File: src/rtl/array_refresh_mb.sv
// array_refresh_mb
// Multi-bank, multi-row refresh engine. One start request refreshes a
// programmable number of rows, either with every bank at once or one bank
// after another. Each refresh is an ACT window (tRAS cycles) followed by a
// PRE window (tRP cycles). A row pointer persists across requests and is
// only cleared by reset.
//
// Ports:
//   clk, rst_n        clock, asynchronous active-low reset
//   array_rf_start    request pulse, only honoured in IDLE
//   array_rf_mode     0 = all-bank, 1 = per-bank sequential (latched at start)
//   array_rf_rows     rows per request, 0 behaves as 1 (latched at start)
//   array_tRAS/tRP    ACT/PRE window lengths, 0 behaves as 1 (latched at start)
//   array_rf_busy     high from the cycle after acceptance through DONE
//   array_rf_done     one-cycle completion pulse
//   array_cs_n        per-bank active-low chip select
//   array_raddr       row currently being refreshed (the row pointer)
//   array_rf_bank     bank in ACT/PRE for per-bank mode, 0 otherwise
module array_refresh_mb #(
    parameter int ARRAY_ROW_ADDR_WIDTH = 16,
    parameter int BANK_NUM             = 4,
    parameter int BANK_W               = 2,
    parameter int TIMER_WIDTH          = 8
) (
    input  logic                            clk,
    input  logic                            rst_n,
    input  logic                            array_rf_start,
    input  logic                            array_rf_mode,
    input  logic [7:0]                      array_rf_rows,
    output logic                            array_rf_busy,
    output logic                            array_rf_done,
    input  logic [TIMER_WIDTH-1:0]          array_tRAS,
    input  logic [TIMER_WIDTH-1:0]          array_tRP,
    output logic [BANK_NUM-1:0]             array_cs_n,
    output logic [ARRAY_ROW_ADDR_WIDTH-1:0] array_raddr,
    output logic [BANK_W-1:0]               array_rf_bank
);

    typedef enum logic [1:0] {IDLE, ACT, PRE, DONE} state_t;

    localparam logic [BANK_W-1:0]               LAST_BANK = BANK_W'(BANK_NUM - 1);
    localparam logic [BANK_W-1:0]               BANK_ONE  = BANK_W'(1);
    localparam logic [ARRAY_ROW_ADDR_WIDTH-1:0] ROW_ONE   = ARRAY_ROW_ADDR_WIDTH'(1);
    localparam logic [TIMER_WIDTH-1:0]          TIMER_ONE = TIMER_WIDTH'(1);

    state_t                        state, state_nxt;
    logic [TIMER_WIDTH-1:0]        timer, timer_nxt;
    logic [TIMER_WIDTH-1:0]        tras_m1, tras_m1_nxt;
    logic [TIMER_WIDTH-1:0]        trp_m1, trp_m1_nxt;
    logic [7:0]                    rows_left, rows_left_nxt;
    logic                          mode, mode_nxt;
    logic [ARRAY_ROW_ADDR_WIDTH-1:0] row_ptr, row_ptr_nxt;
    logic [BANK_W-1:0]             bank, bank_nxt;
    logic [BANK_NUM-1:0]           cs_n, cs_n_nxt;
    logic                          busy, busy_nxt;
    logic                          done, done_nxt;

    // Window lengths are stored as "length minus one" so the timer can
    // count down to zero; a programmed 0 collapses to a single cycle.
    function automatic logic [TIMER_WIDTH-1:0] len_m1(input logic [TIMER_WIDTH-1:0] len);
        return (len == '0) ? '0 : len - TIMER_ONE;
    endfunction

    // Chip-select pattern for an ACT window: every bank low in all-bank
    // mode, only the selected bank low in per-bank mode.
    function automatic logic [BANK_NUM-1:0] act_mask(input logic per_bank,
                                                     input logic [BANK_W-1:0] b);
        logic [BANK_NUM-1:0] m;
        m = '0;
        if (per_bank) begin
            m    = '1;
            m[b] = 1'b0;
        end
        return m;
    endfunction

    always_ff @(posedge clk or negedge rst_n) begin
        if (!rst_n) begin
            state     <= IDLE;
            timer     <= '0;
            tras_m1   <= '0;
            trp_m1    <= '0;
            rows_left <= '0;
            mode      <= 1'b0;
            row_ptr   <= '0;
            bank      <= '0;
            cs_n      <= '1;
            busy      <= 1'b0;
            done      <= 1'b0;
        end else begin
            state     <= state_nxt;
            timer     <= timer_nxt;
            tras_m1   <= tras_m1_nxt;
            trp_m1    <= trp_m1_nxt;
            rows_left <= rows_left_nxt;
            mode      <= mode_nxt;
            row_ptr   <= row_ptr_nxt;
            bank      <= bank_nxt;
            cs_n      <= cs_n_nxt;
            busy      <= busy_nxt;
            done      <= done_nxt;
        end
    end

    // Next-state and next-output logic. Every output is computed one cycle
    // ahead here so that the outputs themselves come straight from flops.
    // The row pointer only moves when a whole row (all banks in per-bank
    // mode) has finished its PRE window, so raddr is stable through ACT.
    always_comb begin
        state_nxt     = state;
        timer_nxt     = timer;
        tras_m1_nxt   = tras_m1;
        trp_m1_nxt    = trp_m1;
        rows_left_nxt = rows_left;
        mode_nxt      = mode;
        row_ptr_nxt   = row_ptr;
        bank_nxt      = bank;
        cs_n_nxt      = cs_n;
        busy_nxt      = busy;
        done_nxt      = 1'b0;

        case (state)
            IDLE: begin
                if (array_rf_start) begin
                    state_nxt     = ACT;
                    mode_nxt      = array_rf_mode;
                    rows_left_nxt = (array_rf_rows == 8'd0) ? 8'd1 : array_rf_rows;
                    tras_m1_nxt   = len_m1(array_tRAS);
                    trp_m1_nxt    = len_m1(array_tRP);
                    timer_nxt     = len_m1(array_tRAS);
                    bank_nxt      = '0;
                    cs_n_nxt      = act_mask(array_rf_mode, '0);
                    busy_nxt      = 1'b1;
                end
            end
            ACT: begin
                if (timer == '0) begin
                    state_nxt = PRE;
                    timer_nxt = trp_m1;
                    cs_n_nxt  = '1;
                end else begin
                    timer_nxt = timer - TIMER_ONE;
                end
            end
            PRE: begin
                if (timer != '0) begin
                    timer_nxt = timer - TIMER_ONE;
                end else if (mode && (bank != LAST_BANK)) begin
                    state_nxt = ACT;
                    timer_nxt = tras_m1;
                    bank_nxt  = bank + BANK_ONE;
                    cs_n_nxt  = act_mask(1'b1, bank + BANK_ONE);
                end else begin
                    row_ptr_nxt   = row_ptr + ROW_ONE;
                    rows_left_nxt = rows_left - 8'd1;
                    bank_nxt      = '0;
                    if (rows_left != 8'd1) begin
                        state_nxt = ACT;
                        timer_nxt = tras_m1;
                        cs_n_nxt  = act_mask(mode, '0);
                    end else begin
                        state_nxt = DONE;
                        done_nxt  = 1'b1;
                    end
                end
            end
            DONE: begin
                state_nxt = IDLE;
                busy_nxt  = 1'b0;
            end
            default: begin
                state_nxt = IDLE;
                cs_n_nxt  = '1;
                busy_nxt  = 1'b0;
            end
        endcase
    end

    assign array_rf_busy = busy;
    assign array_rf_done = done;
    assign array_cs_n    = cs_n;
    assign array_raddr   = row_ptr;
    assign array_rf_bank = bank;

endmodule

File: config.mk
export PLATFORM = asap7
export DESIGN_NAME = array_refresh_mb
export DESIGN_NICKNAME = d
export VERILOG_FILES = /design/src/rtl/array_refresh_mb.sv
export SDC_FILE = /design/constraint.sdc
export NUM_CORES = 1
export LEC_CHECK = 0
export ABC_AREA = 1
export BUFFER_PORTS_ARGS = -buffer_cell BUFx2_ASAP7_75t_R
export CAP_MARGIN = 30
export CORE_MARGIN = 2.5
export CORE_UTILIZATION = 45
export CORNER = BC
export CTS_CLUSTER_SIZE = 40
export DETAILED_ROUTE_END_ITERATION = 10
export PLACE_DENSITY_LB_ADDON = 0.25
export SETUP_SLACK_MARGIN = 2.0
export SLEW_MARGIN = 20
export SYNTH_ARGS = -nofsm -noshare
export SYNTH_HDL_FRONTEND = slang
export SYNTH_SLANG_ARGS = --single-unit
File: constraint.sdc
# times in ps, capacitances in fF
create_clock -name clk -period 245 [get_ports clk]
set_input_delay 36.75 -clock clk [delete_from_list [all_inputs] [get_ports clk]]
set_output_delay 36.75 -clock clk [all_outputs]
set_load 2 [all_outputs]
# Word-level counts from Yosys, hierarchy flattened

Cells that the tools add are included.

Flip-flop bits (word level): 59
Bits of input ports: 28

Magnitude comparators: 2
Muxes and demuxes: 39
Bitwise gates (word level): 3
Reductions and logical operators: 19
Add/sub/neg operators: 6
Equality and inequality tests: 11

Operators with widths:

| cell                                                                     | number |
|---|---|
| 8-bit two-way mux                                                        | 11 |
| 8-bit logical NOT                                                        | 4 |
| 8-bit by 1-bit subtractor with 8-bit output (second input constant)      | 4 |
| 4-bit two-way mux                                                        | 7 |
| 8-bit case mux with 3 select lines                                       | 1 |
| 16-bit by 1-bit adder with 16-bit output (second input constant)         | 1 |
| 2-bit two-way mux                                                        | 8 |
| 8-bit case mux with 2 select lines                                       | 1 |
| 4-bit case mux with 3 select lines                                       | 1 |
| 3-bit AND reduction                                                      | 4 |
| 2-bit inequality test (second input constant)                            | 5 |
| 8-bit by 1-bit inequality test with 1-bit output (second input constant) | 1 |
| 2-bit case mux with 4 select lines                                       | 1 |
| 8-bit nonzero test                                                       | 1 |
| 1-bit two-way mux                                                        | 6 |
| 5-bit AND reduction                                                      | 1 |
| 2-bit == test (second input constant)                                    | 2 |
| 4-bit inequality test (second input constant)                            | 1 |
| 4-bit NOT                                                                | 1 |
| 2-bit case mux with 2 select lines                                       | 1 |
| 2-bit AND reduction                                                      | 2 |
| 4-bit AND reduction                                                      | 1 |
| 2-bit nonzero test                                                       | 2 |
| 2-bit by 3-bit < comparator with 1-bit output (second input constant)    | 1 |
| other kinds (10)                                                         | 12 |

# Longest topological paths before layout

Gate-level depths: netlist of run 1.

Word-level depth: 9
Mapped depth: 10
Depth with buffers taken out: 9

# Least setup slack after synthesis of run 1

Ideal clock, no wire load.

Kind: register to register
From: register timer[4]
To: register bank[1], in the netlist array_rf_bank[1]
Path buffers: 1
Clock period less this slack: 224.9 ps
Library setup time: 14.7 ps
Required time: 230.3 ps
Data arrival time: 210.2 ps
Stages on the path, launching flop included: 9
Setup slack: 20.1 ps
Cell sequence: DFFASRHQNx1 -> NAND2x1 -> NOR2x1 -> AND2x4 -> NAND2x2 -> NAND2x2 -> NAND2x2 -> BUFx12f -> OA21x2

Word-level cells in the longest chain between the ends: 3

Ends and longest elaborated chain:

| item                                   | RTL line | RTL |
|---|---|---|
| start, declared                        | 47       | `logic [TIMER_WIDTH-1:0] timer, timer_nxt;` |
| start signal, assigned                 | 92       | `timer <= timer_nxt;` |
| 8-bit nonzero test                     | 146      | `if (timer != '0) begin` |
| 2-bit inequality test (no source line) | -        |  |
| 3-bit AND reduction (no source line)   | -        |  |
| end signal, assigned                   | 98       | `bank <= bank_nxt;` |
| end, declared                          | 53       | `logic [BANK_W-1:0] bank, bank_nxt;` |

No other way between the ends.
A chain may end at the register's enable or synchronous reset.

# Worst setup path after layout of run 1

From: register timer[2]
To: register row_ptr[12], in the netlist array_raddr[12]

Word-level cells in the longest chain between the ends: 3

Ends and longest elaborated chain:

| item                                 | RTL line | RTL |
|---|---|---|
| 8-bit nonzero test                   | 146      |  |
| 1-bit NOT (no source line)           | -        |  |
| 3-bit AND reduction (no source line) | -        |  |
| end signal, assigned                 | 97       | `row_ptr <= row_ptr_nxt;` |
| end, declared                        | 52       | `logic [ARRAY_ROW_ADDR_WIDTH-1:0] row_ptr, row_ptr_nxt;` |

No other way between the ends.

==> results by group, run 1 <==
Logic synthesis
  • Largest area contributor in the synthesized netlist: DFFASRHQNx1
  • Simple-gate share of the synthesized area: 30.1%
  • Synth unique cells: 30
  • Compound-Gate Fraction of Synth Area: 21.3%
  • XOR/XNOR share of the synthesized area: 4.52%
  • Share of the synthesized area in the top cell type: 37.1%
  • Combinational family with the most area after synthesis: simple AND/OR/NAND/NOR gates
  • Sequential element share of the synthesized area: 37.1%
  • Synthesized cell area: 60.3 um2
  • Synth Register Bits: 59
  • Top FF cell, synth: DFFASRHQNx1
  • Share of flip-flops with an asynchronous set or reset: 100%
  • Synthesis Warnings: 1
  • Synth area leaders: DFFASRHQNx1, NAND2x1, NOR2x1
  • Adder-cell share of the synthesized area: 0%
  • Syn_area_per_cell: 0.130 um2
  • Post-Syn Instances: 463

Placement
  • Post-Place Worst Slack: 1.54 ps
  • DP HPWL: 956 um
  • DP Area: 69.2 um2
  • I/O Buffers: 51
  • GPL Wtd Cong: 0.557

Die
  • Die Wd: 16.6 um
  • Starting density of the core: 46.2%
  • Core ar.: 130 um2
  • Die height: 16.6 um
  • I/O pin count: 52
  • Row cnt: 42
  • Die area: 275 um2

Setup path
  • Largest fanout on the critical path: 10
  • Critical path class: register to register
  • CP Capture Type: register
  • Setup crit start kind: register
  • Critical path arrival: 265 ps
  • Critical Path RT: 277 ps

Route
  • DR vias: 4198
  • DRC: 0
  • Wire length on M2: 504 um
  • Number of DRC markers in iteration 0: 71
  • Final ANT Viol Nets: 0
  • M4 WL: 110 um
  • WL final: 1210 um
  • Drt pass-1 iters: 3
  • Vias per cell: 6.16
  • WL per Instance: 1.77 um
  • M3 Wirelength: 554 um

STA
  • RSZ-0062 raised after global routing: false
  • Final setup viols: 0
  • Endpoints failing hold: 0
  • Clock Skew: 2.69 ps
  • Final WS setup: 11.8 ps
  • Max Fclk: 4290 MHz
  • Slew headroom: 60.4%
  • Fin Setup TNS: 0 ps
  • Min cycle time layout: 233 ps
  • Worst-Margin Slew: 127 ps
  • Final Slew Violations: 0
  • Tcrit/Tclk final: 95.2%

CTS
  • Max clock buf depth: 2
  • Clock latency on the worst-skew pair: 46 ps
  • H-tree depth: 3
  • Clock Pin Slew Worst Setup and Hold Paths: 15 ps
  • Cts bufs inserted: 9
  • Clk sink count: 59
  • CTS tree: built
  • Root buf cell: BUFx4
  • Hold_buf cts: 0

Final layout
  • Final core occ: 54.9%
  • Synth-to-layout area growth: 18.9%
  • Fill cells: 728
  • Fin area: 71.6 um2
  • Fin nets: 620
  • Register Area: 22.4 um2
  • Diode count: 0
  • Share of layout cells above drive strength 1: 25.0%
  • Multi-input combinational cell area: 33.7 um2

Global routing
  • Largest net degree at the start of global routing: 34
  • Gr ovfl total: 0
  • GRT Resource Usage Total: 5.41%
  • First-pass GRT wire length: 1950 um
  • Vias in the first global route: 3867

Min path
  • Hold Crit Class: input port to register

Job
  • Max-Cap Viols: 0

Pwr
  • Power per Cell Area: 8570 nW/um2
  • Worst VDD drop: 2.83 mV
  • Leak pwr: 41.4 nW

Outcome
  • Status: complete, no violations
kinds of logic after synthesis:
family	count (synthesis)
buffers and inverters	80
other	1
flip-flops	59
AND/OR/NAND/NOR	192
AO/OA/AOI/OAI	114
XOR/XNOR	17
sequential cells by signal, summed over array words and instances, names as in the netlist:
register,flops
timer,8
array_rf_bank,2
tras_m1,8
array_rf_busy,1
state,2
rows_left,8
array_raddr,16
array_rf_done,1
mode,1
array_cs_n,4
trp_m1,8
cell type report:
cell class                 count  area share (%)
tap                           84            3.42
clock buffer                  16            2.73
inverter                      69            4.29
timing repair buffer          71            7.71
tie                           59            3.60
multi-input combinational    323            47.0
sequential                    59            31.2
power by group:
part | internal [mW] | total [mW] | switching, mW
Sequential | 0.239 | 0.239 | 0
Clock | 0.194 | 0.322 | 0.129
Combinational | 0.0178 | 0.0529 | 0.0351
Total | 0.450 | 0.614 | 0.164
through the flow:
step	hold WS (ps)	std cells	power [mW]
floorplan	11.0	521	0.274
global placement	41.1	660	0.297
detailed placement	41.5	660	0.298
CTS	3.54	679	0.619
global route	2.92	681	0.634
finish	5.03	681	0.614
cells in the final DEF (no fill, tap or decap), types with 8 or more instances in the layout:
cell type,count
XOR2x2,16
OA21x2,12
TIEHIx1,59
BUFx4,9
AND3x1,13
BUFx3,19
OAI22x1,8
NOR2x1,64
AOI21x1,28
NAND2x1,68
OAI21x1,36
AO21x1,25
INVx1,66
AND2x2,19
BUFx2,54
DFFASRHQNx1,59
final timing paths:
kind                               start              end  slack (ps)  cells after the start
max                             timer[2]  array_raddr[12]          12                      8
min                        array_rf_mode             mode           5                      2
max reg2reg                     timer[2]  array_raddr[12]          12                      8
min reg2reg                array_rf_busy    array_rf_busy          41                      1
max in group asynchronous          rst_n        trp_m1[7]         166                      2
min in group asynchronous          rst_n   array_raddr[3]           7                      1
what timing repair did:
| action | 4_1_cts | 5_1_grt |
|---|---|---|
| setup endpoints to repair | 3 | 6 |
| setup buffers | 3 | 2 |
| pin swaps | 1 | 0 |
| gates resized for setup | 0 | 1 |
cell usage after synthesis (3+ instances only):
library cell	count
OAI22x1	8
AOI21x1	28
DFFASRHQNx1	59
BUFx3	3
OAI21x1	36
INVx2	3
AO21x1	25
OR2x2	4
INVx1	66
NAND3x1	7
XOR2x2	16
NOR2x1	64
BUFx2	6
OA21x2	12
AND3x1	13
AND2x2	19
NAND2x2	4
NOR3x1	5
OR4x1	4
NAND2x1	68
worst max-delay path, cell delays in order (launching register included):
cell,delay (ps)
DFFASRHQNx1,51
NAND2x1,20
NOR2x2,18
AND2x4,25
NAND2x2,23
NOR2x2,28
BUFx3,26
NOR2x1,8
AO21x1,12
per-layer routing:
metal | global-route usage (%) | vias to the layer above | share of wire [%]
M1 | - | 1671 | -
M2 | 12.7 | 2301 | 42
M3 | 9.76 | 187 | 46
M4 | 2.05 | 39 | 9.1
M5 | 2.00 | 0 | 3.2
M6 | 0 | 0 | 0
M7 | 0 | - | 0
No activity file was read; power rests on OpenSTA's default activity.
==> run 2, diff against run 1 <==
CORE_ASPECT_RATIO = 0.8   (was default)
==> run 2 against run 1 <==
Effect of this change:
- routed wire length decreased by 0.91%
- clock power shrank 18%
- utilization rose by 0.20 points
- critical path type unchanged
- largest power group unchanged
- highest routed layer unchanged
==> results by group, run 2 (synthesis results as in run 1) <==
Placement
  • DP Area: 69.0 um2
  • I/O Buffers: 51
  • DP HPWL: 969 um
  • GPL Wtd Cong: 0.549
  • Placed cell count: 651

CTS
  • Clock Pin Slew Worst Setup and Hold Paths: 15 ps
  • Max clock buf depth: 2
  • Hold_buf cts: 0
  • Cts bufs inserted: 9
  • CTS tree: built
  • Root buf cell: BUFx4
  • H-tree depth: 3
  • Clk sink count: 59
  • Clock latency on the worst-skew pair: 47 ps

STA
  • Max Fclk: 4380 MHz
  • Worst-Margin Slew: 121 ps
  • Min cycle time layout: 228 ps
  • Slew headroom: 62.1%
  • Endpoints failing hold: 0
  • Final setup viols: 0
  • Clock Skew: 2.64 ps
  • Fin Setup TNS: 0 ps
  • Tcrit/Tclk final: 93.3%
  • RSZ-0062 raised after global routing: false
  • Final Slew Violations: 0

Die
  • Die Wd: 17.9 um
  • Core ar.: 128 um2
  • Row cnt: 37
  • Die area: 275 um2
  • I/O pin count: 52
  • Die height: 15.4 um
  • Starting density of the core: 46.9%

Final layout
  • Most frequent cells in the layout: NAND2x1, INVx1, NOR2x1
  • Flip-flop count of the largest register after layout: 16
  • Final Instance Count excl. Fillers: 668
  • Final core occ: 55.1%
  • Diode count: 0
  • Synth-to-layout area growth: 17.4%
  • Share of layout cells above drive strength 1: 24.6%
  • Fin nets: 619
  • Fin area: 70.8 um2
  • Most common cell after layout, fill and taps aside: NAND2x1

Setup path
  • Setup crit start kind: register
  • Critical Path RT: 278 ps
  • Largest fanout on the critical path: 8
  • CP max stage delay: 59 ps
  • Critical path arrival: 261 ps
  • Worst path cell trace: NAND2x2 -> NOR2x2 -> AND2x4 -> NAND2x2 -> NOR2x2 -> BUFx3 -> XOR2x2
  • Slowest CP cell: DFFASRHQNx1
  • Critical path class: register to register
  • CP Capture Type: register

Pwr
  • Worst VDD drop: 2.66 mV
  • Power per Cell Area: 7840 nW/um2
  • Leak pwr: 40.8 nW
  • Total Power: 555 uW

Global routing
  • Vias in the first global route: 3886
  • Gr ovfl total: 0
  • Largest net degree at the start of global routing: 33
  • GRT Resource Usage Total: 5.44%
  • First-pass GRT wire length: 1930 um

Route
  • WL final: 1200 um
  • Number of DRC markers in iteration 0: 76
  • Final ANT Viol Nets: 0
  • Drt pass-1 iters: 2
  • WL per Instance: 1.79 um
  • Vias per cell: 6.29
  • DRC: 0
  • DR vias: 4205

Outcome
  • Status: complete, no violations

Job
  • Max-Cap Viols: 0

Min path
  • Hold Crit Class: input port to register
[run 2: cell count changes in the layout (fill, tap and decap cells not counted), sizes merged]
cell | previous run | this run
INV | 69 | 71
BUF | 87 | 82
[run 2: final cells by class]
| type | count | area [um2] |
|---|---|---|
| sequential | 59 | 22.4 |
| inverter | 69 | 3.06 |
| tap | 74 | 2.16 |
| clock inverter | 2 | 0.146 |
| multi-input combinational | 323 | 33.7 |
| clock buffer | 12 | 1.34 |
| fill | 685 | 57.6 |
| tie | 59 | 2.58 |
| timing repair buffer | 70 | 5.44 |
[run 2: final timing paths]
path / slack, ps / end / depth (start not counted) / startpoint
worst min-delay path: 7 / mode / 2 / array_rf_mode
worst min register to register: 41 / tras_m1[0] / 1 / tras_m1[0]
worst max-delay path: 17 / array_raddr[0] / 7 / timer[1]
min in group asynchronous: 7 / tras_m1[5] / 1 / rst_n
worst max register to register: 17 / array_raddr[0] / 7 / timer[1]
max in group asynchronous: 164 / array_rf_bank[0] / 2 / rst_n
[run 2: metrics by stage]
stage	worst slack, ps	hold slack, ps
5_1_grt	9.03	5.25
4_1_cts	12.2	5.86
6_report	16.5	6.52
2_1_floorplan	20.1	11.0
3_3_place_gp	19.0	40.7
3_5_place_dp	14.8	41.1
[run 2: report_power, final]
part	internal, mW	leakage, nW	switching [mW]
combinational	0.0178	33.1	0.0352
clock	0.133	1.13	0.131
sequential	0.238	6.56	0
[run 2: layer usage]
layer  wire, um  vias to the layer above  GRT usage, %
M1            -                     1667             -
M2          483                     2302          12.0
M3          550                      195          10.2
M4          127                       41          2.84
M5           35                        0          1.42
M6            0                        0             0
M7            0                        -             0
[run 2: critical path: cells and delay by family (launching register included)]
kind / cells / cell delay, ps
buffers and inverters: 1 / 27
flip-flops: 1 / 59
AND/OR/NAND/NOR: 5 / 98
XOR/XNOR: 1 / 26
[run 2: what timing repair did]
action | 4_1_cts | 5_1_grt
resized for setup | 0 | 0
setup buffers | 0 | 3
setup endpoints to repair | 0 | 2
==> run 3, diff against run 2 <==
CAP_MARGIN = default   (was 30)
MAX_ROUTING_LAYER = M5   (was default)
==> run 3 against run 2 <==
Effect of this change:
- total power up 5.5%
- setup slack worse by 1.9 ps
- die area is the same
- utilization up 0.25 points
- maximum frequency shrank 0.82%
- design area rose by 0.45%
==> results by group, run 3 (synthesis results as in run 1) <==
Route
  • Vias per cell: 6.23
  • Number of DRC markers in iteration 0: 93
  • DRC: 0
  • Final ANT Viol Nets: 0
  • WL per Instance: 1.79 um
  • WL final: 1200 um
  • DR vias: 4175
  • Drt pass-1 iters: 3

Setup path
  • CP Capture Type: register
  • Setup crit start kind: register
  • Critical path arrival: 263 ps
  • RR Endpoint: array_raddr[14]
  • RR Startpoint: timer[1]
  • Critical Path RT: 278 ps
  • Setup slack, reg-to-reg: 15 ps
  • Largest fanout on the critical path: 9
  • Critical path class: register to register
  • Reg2Reg Depth: 8

Pwr
  • Worst VDD drop: 2.50 mV
  • Leak pwr: 41.2 nW
  • Pint: 401 uW
  • Flop pwr share: 40.7%
  • Power per Cell Area: 8240 nW/um2
  • Psw: 184 uW
  • Clock power frac: 50.3%
  • Net Sw Frac: 31.5%
  • Comb pwr share: 9.0%

Final layout
  • Synth-to-layout area growth: 18.0%
  • Share of layout cells above drive strength 1: 24.8%
  • Most frequent cells in the layout: NAND2x1, INVx1, NOR2x1
  • Fin nets: 619
  • Diode count: 0
  • Flip-flop count of the largest register after layout: 16
  • Most common cell after layout, fill and taps aside: NAND2x1

CTS
  • Max clock buf depth: 2
  • Clock latency on the worst-skew pair: 47 ps
  • Cts bufs inserted: 9
  • Clk sink count: 59
  • CTS tree: built
  • H-tree depth: 3
  • Clock Pin Slew Worst Setup and Hold Paths: 16 ps
  • Hold_buf cts: 0
  • Root buf cell: BUFx4

Die
  • Die Wd: 17.9 um
  • Starting density of the core: 46.9%
  • Die height: 15.4 um
  • Core ar.: 128 um2
  • I/O pin count: 52
  • Die area: 275 um2
  • Row cnt: 37

Placement
  • I/O Buffers: 51
  • GPL Wtd Cong: 0.606
  • DP HPWL: 974 um
  • Post-Place Worst Slack: 14.3 ps

STA
  • Clock Skew: 3.12 ps
  • Tcrit/Tclk final: 94.0%
  • Final Slew Violations: 0
  • Fin Setup TNS: 0 ps
  • Slew headroom: 63.7%
  • Final setup viols: 0
  • RSZ-0062 raised after global routing: false
  • Max Fclk: 4340 MHz
  • Min cycle time layout: 230 ps
  • Worst-Margin Slew: 116 ps
  • Endpoints failing hold: 0
  • Final WS setup: 14.6 ps

Min path
  • Hold Crit Class: input port to asynchronous set/reset pin

Global routing
  • Largest net degree at the start of global routing: 33
  • First-pass GRT wire length: 1930 um
  • Vias in the first global route: 3860
  • GRT Resource Usage Total: 7.15%
  • Gr ovfl total: 0

Job
  • Max-Cap Viols: 0

Outcome
  • Status: complete, no violations
-- run 3: changes by cell type in the layout (fill, tap and decap cells not counted) --
cell	delta
BUFx12	+1
BUFx2	-1
INVx5	+1
INVx4	+2
BUFx6f	+1
BUFx3	-1
BUFx8	-1
-- run 3: through the flow --
stage | hold WS, ps | total power, mW | area (um2) | cells | util [%]
floorplan | 11.0 | 0.274 | 62.8 | 521 | -
global placement | 40.7 | 0.297 | 69.0 | 651 | 53.7
detailed placement | 40.9 | 0.298 | 69.0 | 651 | 53.7
CTS | 4.07 | 0.591 | 70.7 | 667 | 55.1
global route | 3.48 | 0.605 | 71.1 | 670 | 55.4
finish | 4.71 | 0.586 | 71.1 | 670 | 55.4
-- run 3: area by class of cell --
cell class | instances | area [um2]
Fill cell | 724 | 57.3
Clock inverter | 5 | 0.423
Clock buffer | 11 | 1.33
Tie cell | 59 | 2.58
Multi-Input combinational cell | 323 | 33.7
Inverter | 69 | 3.06
Timing Repair Buffer | 70 | 5.50
Sequential cell | 59 | 22.4
Tap cell | 74 | 2.16
-- run 3: power by group through the flow --
stage | Clock [mW] | Combinational [mW] | Sequential (mW)
after floorplan | 0 | 0.0291 | 0.245
after global placement | 0 | 0.0524 | 0.245
after detailed placement | 0 | 0.0530 | 0.245
after CTS | 0.300 | 0.0531 | 0.238
after global routing | 0.311 | 0.0564 | 0.238
final | 0.295 | 0.0530 | 0.238
-- run 3: timing repair --
| action | 4_1_cts | 5_1_grt |
|---|---|---|
| resized for setup | 0 | 0 |
| setup buffers | 0 | 3 |
| endpoints found under the setup margin | 0 | 2 |
-- run 3: worst max-delay path by stage --
stage	startpoint	to	slack [ps]
6_report	timer[1]	array_raddr[14]	15
4_1_cts	timer[1]	rows_left[3]	12
2_1_floorplan	timer[4]	array_rf_bank[1]	20
5_1_grt	timer[6]	array_raddr[14]	7
3_5_place_dp	timer[1]	rows_left[3]	14
3_3_place_gp	timer[6]	rows_left[2]	19
-- run 3: routing by layer --
metal  vias to the layer above  wire, um  global-route usage (%)
M7                           -         0                       -
M2                        2261       477                    12.2
M4                          42       131                    2.57
M1                        1669         -                       -
M5                           0        37                    1.51
M3                         203       555                    10.5
M6                           0         0                       -
-- run 3: critical path: stages, from the launching register on --
cell         delay [ps]
DFFASRHQNx1          59
NAND2x2              18
NOR2x2               11
AND2x4               21
NAND2x2              23
NOR2x2               26
INVx2                29
NAND2x1              12
NAND2x1              11
